### config.mk
export PLATFORM = ihp-sg13g2
export DESIGN_NAME = instruction_fetch_unit
export DESIGN_NICKNAME = d
export VERILOG_FILES = /design/src/rtl/instruction_fetch_unit_pkg.sv /design/src/rtl/instruction_fetch_unit_fetch_queue.sv /design/src/rtl/instruction_fetch_unit.sv
export SDC_FILE = /design/constraint.sdc
export NUM_CORES = 1
export LEC_CHECK = 0
export ABC_AREA = 1
export BUFFER_PORTS_ARGS = -buffer_cell sg13g2_buf_4
export CAP_MARGIN = 20
export CORE_MARGIN = 30
export CORE_UTILIZATION = 44
export DETAILED_ROUTE_END_ITERATION = 10
export GPL_TIMING_DRIVEN = 0
export PLACE_DENSITY = 0.71
export SYNTH_ARGS = -nofsm -noshare
export SYNTH_HDL_FRONTEND = slang
export SYNTH_SLANG_ARGS = --single-unit
### constraint.sdc
create_clock -name clk -period 1.95 [get_ports clk]
set_input_delay 0.195 -clock clk [delete_from_list [all_inputs] [get_ports clk]]
set_output_delay 0.195 -clock clk [all_outputs]
set_load 0.02 [all_outputs]
### src/rtl/instruction_fetch_unit_pkg.sv
// instruction_fetch_unit_pkg: shared defaults and FSM encoding for the fetch stage
package instruction_fetch_unit_pkg;
  localparam int PC_W_DEF = 16;
  localparam int INSTR_W_DEF = 16;
  localparam logic [15:0] RESET_PC_DEF = 16'h0000;
  localparam int PC_STEP_DEF = 2;
  typedef enum logic {FETCH = 1'b0, HALTED = 1'b1} state_e;
endpackage

### src/rtl/instruction_fetch_unit_fetch_queue.sv
// fetch_queue: 2-entry {pc, instr} FIFO with flush overriding push and pop
module fetch_queue
  import instruction_fetch_unit_pkg::*;
#(
  parameter int PC_W = PC_W_DEF,
  parameter int INSTR_W = INSTR_W_DEF
) (
  input  logic               clk,
  input  logic               rst_n,
  input  logic               push,
  input  logic [PC_W-1:0]    push_pc,
  input  logic [INSTR_W-1:0] push_instr,
  input  logic               pop,
  input  logic               flush,
  output logic [1:0]         count,
  output logic [PC_W-1:0]    head_pc,
  output logic [INSTR_W-1:0] head_instr
);
  logic [PC_W-1:0] pc0_q, pc0_d, pc1_q, pc1_d;
  logic [INSTR_W-1:0] in0_q, in0_d, in1_q, in1_d;
  logic [1:0] count_q, count_d, left;
  logic do_pop, do_push;
  always_comb begin
    do_pop = pop && count_q != 2'd0;
    left = count_q - {1'b0, do_pop};
    do_push = push && left != 2'd2;
    pc0_d = do_pop ? pc1_q : pc0_q;
    in0_d = do_pop ? in1_q : in0_q;
    pc1_d = pc1_q;
    in1_d = in1_q;
    if (do_push && left == 2'd0) begin
      pc0_d = push_pc;
      in0_d = push_instr;
    end
    if (do_push && left == 2'd1) begin
      pc1_d = push_pc;
      in1_d = push_instr;
    end
    count_d = flush ? 2'd0 : left + {1'b0, do_push};
  end
  always_ff @(posedge clk or negedge rst_n) begin
    if (!rst_n) begin
      pc0_q <= '0;
      pc1_q <= '0;
      in0_q <= '0;
      in1_q <= '0;
      count_q <= 2'd0;
    end else begin
      pc0_q <= pc0_d;
      pc1_q <= pc1_d;
      in0_q <= in0_d;
      in1_q <= in1_d;
      count_q <= count_d;
    end
  end
  assign count = count_q;
  assign head_pc = pc0_q;
  assign head_instr = in0_q;
endmodule

### src/rtl/instruction_fetch_unit.sv
// instruction_fetch_unit: PC register, fetch/halt FSM and redirect handling feeding decode
module instruction_fetch_unit
  import instruction_fetch_unit_pkg::*;
#(
  parameter int PC_W = PC_W_DEF,
  parameter int INSTR_W = INSTR_W_DEF,
  parameter logic [PC_W-1:0] RESET_PC = PC_W'(RESET_PC_DEF),
  parameter int PC_STEP = PC_STEP_DEF
) (
  input  logic               clk,
  input  logic               rst_n,
  output logic [PC_W-1:0]    imem_pc,
  input  logic [INSTR_W-1:0] imem_instr,
  input  logic               redirect_valid,
  input  logic [PC_W-1:0]    redirect_pc,
  input  logic               halt_req,
  output logic               id_valid,
  input  logic               id_ready,
  output logic [INSTR_W-1:0] id_instr,
  output logic [PC_W-1:0]    id_pc,
  output logic               halted,
  output logic               align_err
);
  state_e state_q, state_d;
  logic [PC_W-1:0] pc_q, pc_d;
  logic align_err_q, align_err_d;
  logic [1:0] count;
  logic pop, fetch;
  always_comb begin
    pop = id_valid && id_ready;
    fetch = state_q == FETCH && !redirect_valid && !halt_req && (count != 2'd2 || pop);
    state_d = (halt_req && !redirect_valid) ? HALTED : FETCH;
    pc_d = redirect_valid ? {redirect_pc[PC_W-1:1], 1'b0} : fetch ? pc_q + PC_W'(PC_STEP) : pc_q;
    align_err_d = align_err_q || (redirect_valid && redirect_pc[0]);
  end
  always_ff @(posedge clk or negedge rst_n) begin
    if (!rst_n) begin
      state_q <= FETCH;
      pc_q <= RESET_PC;
      align_err_q <= 1'b0;
    end else begin
      state_q <= state_d;
      pc_q <= pc_d;
      align_err_q <= align_err_d;
    end
  end
  fetch_queue #(.PC_W(PC_W), .INSTR_W(INSTR_W)) u_queue (
    .clk(clk),
    .rst_n(rst_n),
    .push(fetch),
    .push_pc(pc_q),
    .push_instr(imem_instr),
    .pop(pop),
    .flush(redirect_valid),
    .count(count),
    .head_pc(id_pc),
    .head_instr(id_instr)
  );
  assign imem_pc = pc_q;
  assign id_valid = count != 2'd0;
  assign halted = state_q == HALTED;
  assign align_err = align_err_q;
endmodule

### ihp-sg13g2_excerpts/config.mk
# Excerpt of ihp-sg13g2/config.mk
# A value set with ?= is a default, which the design's own settings replace.
export DONT_USE_CELLS += \
sg13g2_lgcp_1 \
sg13g2_sighold \
sg13g2_slgcp_1 \
sg13g2_dfrbp_2
export CORE_MARGIN ?= 17.5
export PLACE_DENSITY ?= 0.65
export MIN_ROUTING_LAYER    ?= Metal2
export MAX_ROUTING_LAYER    ?= Metal5
### ihp-sg13g2_excerpts/tech.lef
# Excerpt of ihp-sg13g2/lef/sg13g2_tech.lef
LAYER Metal2
  TYPE ROUTING ;
  DIRECTION VERTICAL ;
  PITCH 0.48 ;
  WIDTH 0.20 ;
END Metal2
LAYER Metal3
  TYPE ROUTING ;
  DIRECTION HORIZONTAL ;
  PITCH 0.42 ;
  WIDTH 0.20 ;
END Metal3
LAYER Metal4
  TYPE ROUTING ;
  DIRECTION VERTICAL ;
  PITCH 0.48 ;
  WIDTH 0.20 ;
END Metal4
LAYER Metal5
  TYPE ROUTING ;
  DIRECTION HORIZONTAL ;
  PITCH 0.42 ;
  WIDTH 0.20 ;
END Metal5
# Excerpt of ihp-sg13g2/lef/sg13g2_stdcell.lef
SITE CoreSite
  CLASS CORE ;
  SIZE 0.48 BY 3.78 ;
END CoreSite
### ihp-sg13g2_excerpts/setRC.tcl
# Excerpt of ihp-sg13g2/setRC.tcl
# kohm/um and pF/um, for estimates until the routed wires are extracted.
set_layer_rc -layer Metal2 -resistance 2.53519E-03 -capacitance 1.69121E-04
set_layer_rc -layer Metal3 -resistance 1.54329E-03 -capacitance 1.82832E-04
set_layer_rc -layer Metal4 -resistance 6.31424E-04 -capacitance 1.66454E-04
set_layer_rc -layer Metal5 -resistance 6.84051E-04 -capacitance 8.57431E-05
set_wire_rc -signal -resistance 2.07259E-03 -capacitance 1.73072E-04
set_wire_rc -clock -resistance 2.48603E-03 -capacitance 1.44812E-04
### ihp-sg13g2_excerpts/cells.lib
/* An excerpt, not the whole library; the values are those that the flow read. It holds, for a
   selection of cell families, the type with the most instances after synthesis (run 1). It also
   covers part of the worst setup path after synthesis (run 1). Delay tables are given for some arcs
   of that path. Other cells, attributes and tables are omitted. */
/* ihp-sg13g2/lib/sg13g2_stdcell_typ_1p20V_25C.lib */
library (sg13g2_stdcell_typ_1p20V_25C) {
  delay_model : table_lookup;
  capacitive_load_unit (1,pf);
  leakage_power_unit : "1pW";
  time_unit : "1ns";
  voltage_unit : "1V";
  input_threshold_pct_fall : 50;
  input_threshold_pct_rise : 50;
  nom_temperature : 25;
  nom_voltage : 1.2;
  output_threshold_pct_fall : 50;
  output_threshold_pct_rise : 50;
  slew_lower_threshold_pct_fall : 20;
  slew_lower_threshold_pct_rise : 20;
  slew_upper_threshold_pct_fall : 80;
  slew_upper_threshold_pct_rise : 80;
  operating_conditions (sg13g2_stdcell_typ_1p20V_25C) {
    process : 1;
    temperature : 25;
    voltage : 1.2;
  }
  lu_table_template (TIMING_DELAY_7x7ds1) {
    variable_1 : input_net_transition;
    variable_2 : total_output_net_capacitance;
  }
  cell (sg13g2_dfrbpq_1) {
    area : 48.9888;
    cell_leakage_power : 510.516;
    pin (Q) {
      direction : "output";
      function : "IQ";
      timing () {
        related_pin : "CLK";
        timing_sense : non_unate;
        timing_type : rising_edge;
        cell_rise (TIMING_DELAY_7x7ds1) {
          index_1 ("0.0186, 0.0966, 0.174, 0.3294, 0.6408, 1.263, 2.5074");
          index_2 ("0.001, 0.0234, 0.039, 0.0648, 0.108, 0.18, 0.3");
          values ( \
            "0.156312, 0.221556, 0.264872, 0.336742, 0.456284, 0.655461, 0.98727", \
            "0.193883, 0.259702, 0.303134, 0.374646, 0.494267, 0.693571, 1.02603", \
            "0.219552, 0.28525, 0.328671, 0.400172, 0.519756, 0.718981, 1.05283", \
            "0.258003, 0.323679, 0.367198, 0.438686, 0.558207, 0.75734, 1.0894", \
            "0.313349, 0.378983, 0.422406, 0.494019, 0.613563, 0.812697, 1.14462", \
            "0.389671, 0.455303, 0.498808, 0.570266, 0.689911, 0.889149, 1.22102", \
            "0.492522, 0.55849, 0.601935, 0.673454, 0.793027, 0.992345, 1.32417" \
          );
        }
      }
    }
    pin (CLK) {
      direction : "input";
      capacitance : 0.00276968;
    }
    pin (D) {
      direction : "input";
      capacitance : 0.00141962;
    }
    pin (RESET_B) {
      direction : "input";
      capacitance : 0.00508666;
    }
    ff (IQ,IQN) {
      clear : "RESET_B'";
      clocked_on : "CLK";
      next_state : "D";
    }
  }
  cell (sg13g2_inv_1) {
    area : 5.4432;
    cell_leakage_power : 63.0032;
    pin (Y) {
      direction : "output";
      function : "!(A)";
      timing () {
        related_pin : "A";
        timing_sense : negative_unate;
        timing_type : combinational;
        cell_fall (TIMING_DELAY_7x7ds1) {
          index_1 ("0.0186, 0.0966, 0.174, 0.3294, 0.6408, 1.263, 2.5074");
          index_2 ("0.001, 0.0234, 0.039, 0.0648, 0.108, 0.18, 0.3");
          values ( \
            "0.0198838, 0.0721482, 0.106608, 0.163526, 0.258838, 0.417664, 0.68239", \
            "0.0396842, 0.11785, 0.155482, 0.21366, 0.309006, 0.467732, 0.732414", \
            "0.0504068, 0.151895, 0.196172, 0.259858, 0.357974, 0.517016, 0.781368", \
            "0.0639681, 0.20284, 0.259958, 0.33725, 0.447722, 0.613551, 0.87889", \
            "0.0825663, 0.278092, 0.355484, 0.457674, 0.59548, 0.788178, 1.07181", \
            "0.10692, 0.382434, 0.493138, 0.633677, 0.820791, 1.06594, 1.40599", \
            "0.138582, 0.518518, 0.678865, 0.883179, 1.1421, 1.4823, 1.92415" \
          );
        }
      }
    }
    pin (A) {
      direction : "input";
      capacitance : 0.00286745;
    }
  }
  cell (sg13g2_nand2_1) {
    area : 7.2576;
    pin (Y) {
      direction : "output";
      function : "!(A*B)";
      timing () {
        related_pin : "A";
        timing_sense : negative_unate;
        timing_type : combinational;
        cell_rise (TIMING_DELAY_7x7ds1) {
          index_1 ("0.0186, 0.0966, 0.174, 0.3294, 0.6408, 1.263, 2.5074");
          index_2 ("0.001, 0.0234, 0.039, 0.0648, 0.108, 0.18, 0.3");
          values ( \
            "0.022718, 0.0868603, 0.130096, 0.20142, 0.320847, 0.520133, 0.85146", \
            "0.0437056, 0.129513, 0.174291, 0.246105, 0.365471, 0.565524, 0.89649", \
            "0.0541793, 0.163308, 0.213434, 0.287968, 0.407899, 0.606988, 0.938816", \
            "0.0673349, 0.215685, 0.278617, 0.36541, 0.493274, 0.695091, 1.0268", \
            "0.0822709, 0.29173, 0.37664, 0.49014, 0.644312, 0.865312, 1.20561", \
            "0.0964593, 0.388683, 0.511224, 0.665425, 0.871485, 1.1448, 1.53076", \
            "0.10454, 0.507495, 0.681373, 0.905076, 1.19194, 1.56387, 2.05647" \
          );
        }
      }
    }
    pin (A) {
      direction : "input";
      capacitance : 0.00288593;
    }
    pin (B) {
      direction : "input";
      capacitance : 0.00297812;
    }
  }
  cell (sg13g2_nand3_1) {
    area : 9.072;
    cell_leakage_power : 87.1848;
    pin (Y) {
      direction : "output";
      function : "!(A*B*C)";
    }
    pin (A) {
      direction : "input";
      capacitance : 0.00287977;
    }
    pin (B) {
      direction : "input";
      capacitance : 0.00300949;
    }
    pin (C) {
      direction : "input";
      capacitance : 0.00297917;
    }
  }
}
# The excerpt's cells in the synthesized netlist (run 1)
[synth_cell_usage]
columns = ["cell", "n", "total_area_um2"]
rows = [
  ["dfrbpq_1", 81, 3968.1],
  ["inv_1", 56, 304.8],
  ["nand3_1", 55, 499.0],
  ["nand2_1", 50, 362.9],
  ["other types (19)", 176, 1634.4],
  ["total", 418, 6769.1],
]

# Slew, load and delay along the worst setup path after synthesis (run 1)
# Ideal clock, no wire load.
[synth_launch]
path_type = "reg2reg"
launch_clock_arrival_ns = 0.0000
[synth_arcs]
columns = ["cell", "pins", "edge_in_out", "input_transition_ns", "load_cap_pF", "arc_delay_ns", "out_arrival_ns"]
rows = [
  ["dfrbpq_1", "CLK->Q", "rise->rise", 0.0000, 0.0379, 0.2526, 0.2526],
  ["inv_1", "A->Y", "rise->fall", 0.1610, 0.0090, 0.0836, 0.3362],
  ["nor3_2", "B->Y", "fall->rise", 0.0597, 0.0169, 0.1496, 0.4858],
  ["nand4_1", "A->Y", "rise->fall", 0.1461, 0.0165, 0.2307, 0.7165],
  ["nor3_2", "C->Y", "fall->rise", 0.2228, 0.0111, 0.1434, 0.8599],
  ["nand3_1", "A->Y", "rise->fall", 0.1326, 0.0162, 0.1833, 1.0432],
  ["nor3_2", "C->Y", "fall->rise", 0.1664, 0.0115, 0.1348, 1.1779],
  ["nand2_2", "A->Y", "rise->fall", 0.1271, 0.0058, 0.0669, 1.2448],
  ["nand2_1", "A->Y", "fall->rise", 0.0484, 0.0029, 0.0369, 1.2818],
  ["nand3_1", "A->Y", "rise->fall", 0.0310, 0.0028, 0.0594, 1.3411],
  ["nand2_1", "A->Y", "fall->rise", 0.0518, 0.0014, 0.0330, 1.3741],
]
[synth_path_end]
arrival_time_ns = 1.3741
required_ns = 1.8308
slack_ns = 0.4567

==> results.ini, run 1 <==
[final_layout]
final_layout_size_suffix_gt1_share_pct = 20.17
diodes = 0
utilization_pct = 58.96
areaGrowthSynthToFinish_pct = 29.97
final_nets = 599

[sta]
setup_viol = 0
grt_setup_unrepaired = no
drv_fanout = 1
relSlewSlack_pct = 88.28
clock_skew_ns = 0.005365
worst_pin_slew_ns = 0.2937
max_freq_mhz = 580.4
tns_ns = 0
fin_crit_sh_pct = 88.35
hold_violations = 0
fin_crit_ns = 1.723
drv_slew = 0

[run]
maxCapViolations = 0

[run_status]
violations = fanout limit
status = finished, violations left

[clock_tree]
cts_root_buf = buf_4
htreeDepth = 4
clock_path_buffers = 2
clkTransAtPathRegs_ns = 0.03
cts.sinks = 81
numCtsBuffers = 17
cts_tree = done
clk_latency_ns = 0.34

[floorplan]
taps = 0
row_count = 32
coreArea_sq_mm = 0.01492
dieWidth_um = 184.0
start_util_pct = 45.37
io_pins = 88
chipHeight_um = 184.0
fp.dieArea_sq_mm = 0.03387

[setup_path]
crit_fanout = 5
path_class = reg -> reg
start_kind = flip-flop
end_kind = flip-flop
critPathArrivalTime_ns = 1.94
critPathRequiredTime_ns = 2.17

[power_and_ir_drop]
p_int_w = 0.004343
power_frac_clock_pct = 19.2
power_density_mw_per_mm2 = 648.0
p_leak_nw = 443.1
combPwrFrac_pct = 22.7
switching_share_pct = 23.81
seq_power_share_pct = 58.1
ir_worst_vdd_v = 0.007390
p_switching_w = 0.001357

[yosys]
yosysTopAreaCellShare_pct = 58.62
ys_warn_count = 1
synth-seq-area-share_pct = 58.62
syn_area_per_cell_sq_um = 16.20
synth_cells = 418
synth-seq-cells = 81
synth_area_leaders = dfrbpq_1, nand3_1, nand2_1, a21oi_1, o21ai_1
synthDistinctLibCells = 23
ys.flop_type = dfrbpq_1
yosysTopAreaCell = dfrbpq_1
synth.cell_area_sq_mm = 0.006770
synthMostInstantiatedCell = dfrbpq_1
synth_common_cells = dfrbpq_1, inv_1, nand3_1

[detailed_routing]
avgRoutedWirePerCell_um = 27.90
wl_metal2_um = 8837
drc = 0
ant_nets = 0
drt_first_pass_iters = 4
vias_per_cell = 5.939
num_vias = 3415
route.metal3.wl_um = 6920
routed_wl_um = 16050
drt_iter0_markers = 158
wl_metal4_um = 251

[global_routing]
grt_usage_pct = 6.474
antenna_found_initial = 0
grt-ovfl-total = 0
grt_pass1_vias = 3475
grt_max_degree = 17
grt_pass1_wl_um = 24300

[placed_design]
port-buffer-count = 85
place_congestion = 0.5383
dpl.hpwl_um = 12990

[worst_hold_path]
min_path_type = in -> reg

[per-stage QoR]
| step | cell area, sq um | hold WS, ns | power (W) | setup slack, ns | std cells |
|---|---|---|---|---|---|
| after floorplan | 6777 | 0.2682 | 0.003932 | 0.4567 | 419 |
| after global placement | 8011 | 0.2758 | 0.004585 | 0.2182 | 504 |
| after detailed placement | 8279 | 0.2788 | 0.004652 | 0.01262 | 541 |
| after CTS | 8753 | 0.001491 | 0.005743 | 0.01298 | 573 |
| after global routing | 8798 | 0.01816 | 0.005968 | 0.05279 | 575 |
| final | 8798 | 0.03899 | 0.005701 | 0.2271 | 575 |
[cell usage in the layout, fill, tap and decap left out, types with 17 or more instances in the layout]
| master | synthesis | routed |
|---|---|---|
| dfrbpq_1 | 81 | 81 |
| inv_1 | 56 | 71 |
| o21ai_1 | 39 | 39 |
| nor2_1 | 24 | 23 |
| buf_8 | 1 | 17 |
| nand3_1 | 55 | 55 |
| buf_4 | 1 | 88 |
| a21oi_1 | 39 | 39 |
| nor3_1 | 18 | 18 |
| buf_1 | 24 | 57 |
| nand2_1 | 50 | 49 |
[kinds of logic (layout without fill, tap and decap cells)]
logic type | after synthesis | in the layout | synth area share [%]
compound gates | 90 | 90 | 12.46
xor+xnor | 4 | 4 | 0.8577
buf+inv | 82 | 238 | 7.639
flops | 81 | 81 | 58.62
mux | 3 | 3 | 0.8041
other cells | 1 | 2 | 0.1072
simple gates | 157 | 157 | 19.51
[power by group through the flow]
stage,clock (W),sequential [W],combinational [W]
floorplan,0,0.00347,0.000462
global placement,0,0.00332,0.00126
detailed placement,0,0.00334,0.00131
CTS,0.00110,0.00332,0.00132
global route,0.00117,0.00336,0.00144
finish,0.00109,0.00331,0.00130
[worst max-delay path, cell delays in order (launching register included)]
cell and delay [ns]:
dfrbpq_1 0.25, nand2_2 0.12, nor3_2 0.19, nand4_1 0.16, buf_4 0.12, nor3_2 0.12, nand3_1 0.24, nor3_2 0.17
nand2_2 0.08, nand2_1 0.04, nand3_1 0.08, nand2_1 0.04
[registers in the layout, summed over array words and instances, names as in the netlist]
signal	count
align_err	1
halted	1
u_queue.head_pc	15
u_queue.count	2
imem_pc	15
u_queue.pc1_q	15
u_queue.head_instr	16
u_queue.in1_q	16
[cell type report]
cell class                      count  area [sq um]
Buffer                             26         212.3
Timing Repair Buffer              124          1540
Multi-Input combinational cell    254          2284
Fill cell                         800          6124
Inverter                           56         304.8
Clock buffer                       17         391.9
Sequential cell                    81          3968
Tie cell                            2         14.52
Clock inverter                     15         81.65
[per-layer routing]
| layer | vias up | part of all wire (%) | GRT usage, % |
|---|---|---|---|
| Metal1 | 1754 | - | - |
| Metal4 | 8 | 1.6 | 0 |
| Metal5 | - | 0.22 | 0 |
| Metal2 | 1571 | 55 | 16.47 |
| Metal3 | 82 | 43 | 10.08 |
[path summary, 6_finish.rpt]
check | startpoint | endpoint | slack (ns) | cells after the start
setup / recovery | imem_pc[2] | imem_pc[15] | 0.23 | 11
hold / removal | imem_instr[0] | u_queue.in1_q[0] | 0.04 | 3
setup reg to reg | imem_pc[2] | imem_pc[15] | 0.23 | 11
hold reg to reg | align_err | align_err | 0.29 | 1
max in group asynchronous | rst_n | imem_pc[5] | 1.16 | 4
min in group asynchronous | rst_n | u_queue.in1_q[14] | 0.40 | 3
[repair_timing]
action	4_1_cts	5_1_grt
endpoints found under the setup margin	0	28
endpoints found under the hold margin	0	1
setup buffers	0	1
gates resized for setup	0	6
hold buffers	0	1
Note: power is estimated with default switching activity, not from simulation.
==> run 2: changes to the inputs <==
--- a/config.mk
+++ b/config.mk
@@ -8,7 +8,7 @@
 export ABC_AREA = 1
 export BUFFER_PORTS_ARGS = -buffer_cell sg13g2_buf_4
 export CAP_MARGIN = 20
-export CORE_MARGIN = 30
+export CORE_MARGIN = 25
 export CORE_UTILIZATION = 44
 export DETAILED_ROUTE_END_ITERATION = 10
 export GPL_TIMING_DRIVEN = 0
==> results.ini, run 2 (synthesis results as in run 1) <==
[final_layout]
final_nets = 598
diodes = 0
final_layout_size_suffix_gt1_share_pct = 20.21
areaGrowthSynthToFinish_pct = 29.88
final_common_cell = buf_4
final_cell_mix = buf_4, dfrbpq_1, inv_1, buf_1, nand3_1

[floorplan]
dieWidth_um = 174.0
coreArea_sq_mm = 0.01492
io_pins = 88
chipHeight_um = 174.0
fp.dieArea_sq_mm = 0.03029
taps = 0
row_count = 32
start_util_pct = 45.37

[run_status]
violations = fanout limit
status = finished, violations left

[global_routing]
grt_max_degree = 17
grt_pass1_vias = 3543
grt-ovfl-total = 0
grt_pass1_wl_um = 24340
antenna_found_initial = 0
grt_usage_pct = 7.087

[sta]
max_freq_mhz = 575.0
clock_skew_ns = 0.003813
fin_ws_ns = 0.2107
tns_ns = 0
hold_ws_ns = 0.04573
hold_violations = 0
worst_pin_slew_ns = 0.2492
drv_fanout = 1
grt_setup_unrepaired = no
setup_viol = 0
fin_crit_sh_pct = 89.19
fin_crit_ns = 1.739
drv_slew = 0
relSlewSlack_pct = 90.06

[placed_design]
dp_slack_ns = -0.05276
dpl.hpwl_um = 12630
port-buffer-count = 85
place_congestion = 0.5066

[detailed_routing]
drt_iter0_markers = 258
vias_per_cell = 5.892
drc = 0
routed_wl_um = 15880
num_vias = 3382
ant_nets = 0
avgRoutedWirePerCell_um = 27.66
drt_first_pass_iters = 4

[setup_path]
start_kind = flip-flop
critPathArrivalTime_ns = 1.95
path_class = reg -> reg
critPathRequiredTime_ns = 2.16
reg2reg_slack_ns = 0.21
crit_fanout = 5
end_kind = flip-flop

[clock_tree]
numCtsBuffers = 17
clkTransAtPathRegs_ns = 0.03
clock_path_buffers = 2
htreeDepth = 4
cts.sinks = 81
cts_root_buf = buf_4
clk_latency_ns = 0.33
cts_tree = done

[power_and_ir_drop]
seq_power_share_pct = 58.2
power_density_mw_per_mm2 = 648.5
p_int_w = 0.004343
combPwrFrac_pct = 22.6
p_leak_nw = 444.5
switching_share_pct = 23.84
ir_worst_vdd_v = 0.009532
p_switching_w = 0.001359
power_frac_clock_pct = 19.2

[worst_hold_path]
min_path_type = in -> reg

[run]
maxCapViolations = 0

-- run 2: cell types whose count changed in the layout (fill, tap and decap cells not counted) --
| cell | change |
|---|---|
| nor2_1 | -1 |
| buf_2 | -1 |
| nor2_2 | +1 |
-- run 2: cell type report --
type	instances	area, sq um
fill	785	6129
sequential	81	3968
multi-input combinational	254	2288
timing repair buffer	123	1531
clock buffer	17	391.9
inverter	56	304.8
buffer	26	212.3
clock inverter	15	81.65
tie	2	14.52
-- run 2: routing by layer --
layer	vias to the layer above	global-route usage (%)	routed length [um]
Metal5	-	0	0
Metal2	1557	17.86	8351
Metal1	1746	-	-
Metal4	0	0	571
Metal3	79	11.20	6956
-- run 2: final timing paths --
kind / from / to / cells past startpoint
max: imem_pc[2] / imem_pc[14] / 11
min: imem_instr[9] / u_queue.in1_q[9] / 3
max reg2reg: imem_pc[2] / imem_pc[14] / 11
min reg2reg: align_err / align_err / 1
max in group asynchronous: rst_n / u_queue.head_pc[9] / 4
min in group asynchronous: rst_n / u_queue.in1_q[3] / 2
-- run 2: timing repair --
item | in CTS | in global routing
endpoints found under the hold margin | 0 | 1
hold buffers | 0 | 1
gates cloned | 0 | 0
pin swaps | 0 | 1
setup buffers | 0 | 1
setup endpoints to repair | 12 | 27
resized for setup | 2 | 4
-- run 2: metrics by stage --
step | util, % | area [sq um] | instances | power, W
3_5_place_dp | 55.44 | 8272 | 540 | 0.004640
3_3_place_gp | 53.68 | 8011 | 504 | 0.004571
4_1_cts | 58.65 | 8751 | 572 | 0.005742
6_report | 58.93 | 8793 | 574 | 0.005702
2_1_floorplan | - | 6777 | 419 | 0.003932
5_1_grt | 58.93 | 8793 | 574 | 0.005980
-- run 2: power groups by stage --
stage / logic (W) / clock network, W / registers (W)
after floorplan: 0.000462 / 0 / 0.00347
after global placement: 0.00125 / 0 / 0.00332
after detailed placement: 0.00130 / 0 / 0.00334
after CTS: 0.00132 / 0.00111 / 0.00332
after global routing: 0.00143 / 0.00118 / 0.00337
final: 0.00129 / 0.00110 / 0.00332
-- run 2: critical path, stage by stage, from the launching register on --
cell and delay (ns):
dfrbpq_1 0.26, nand2_2 0.13, nor3_2 0.18, nand4_1 0.17, buf_4 0.13, nor3_2 0.12
nand3_1 0.24, nor3_2 0.16, inv_1 0.08, nand2_1 0.04, nand3_1 0.07, nand2_1 0.04
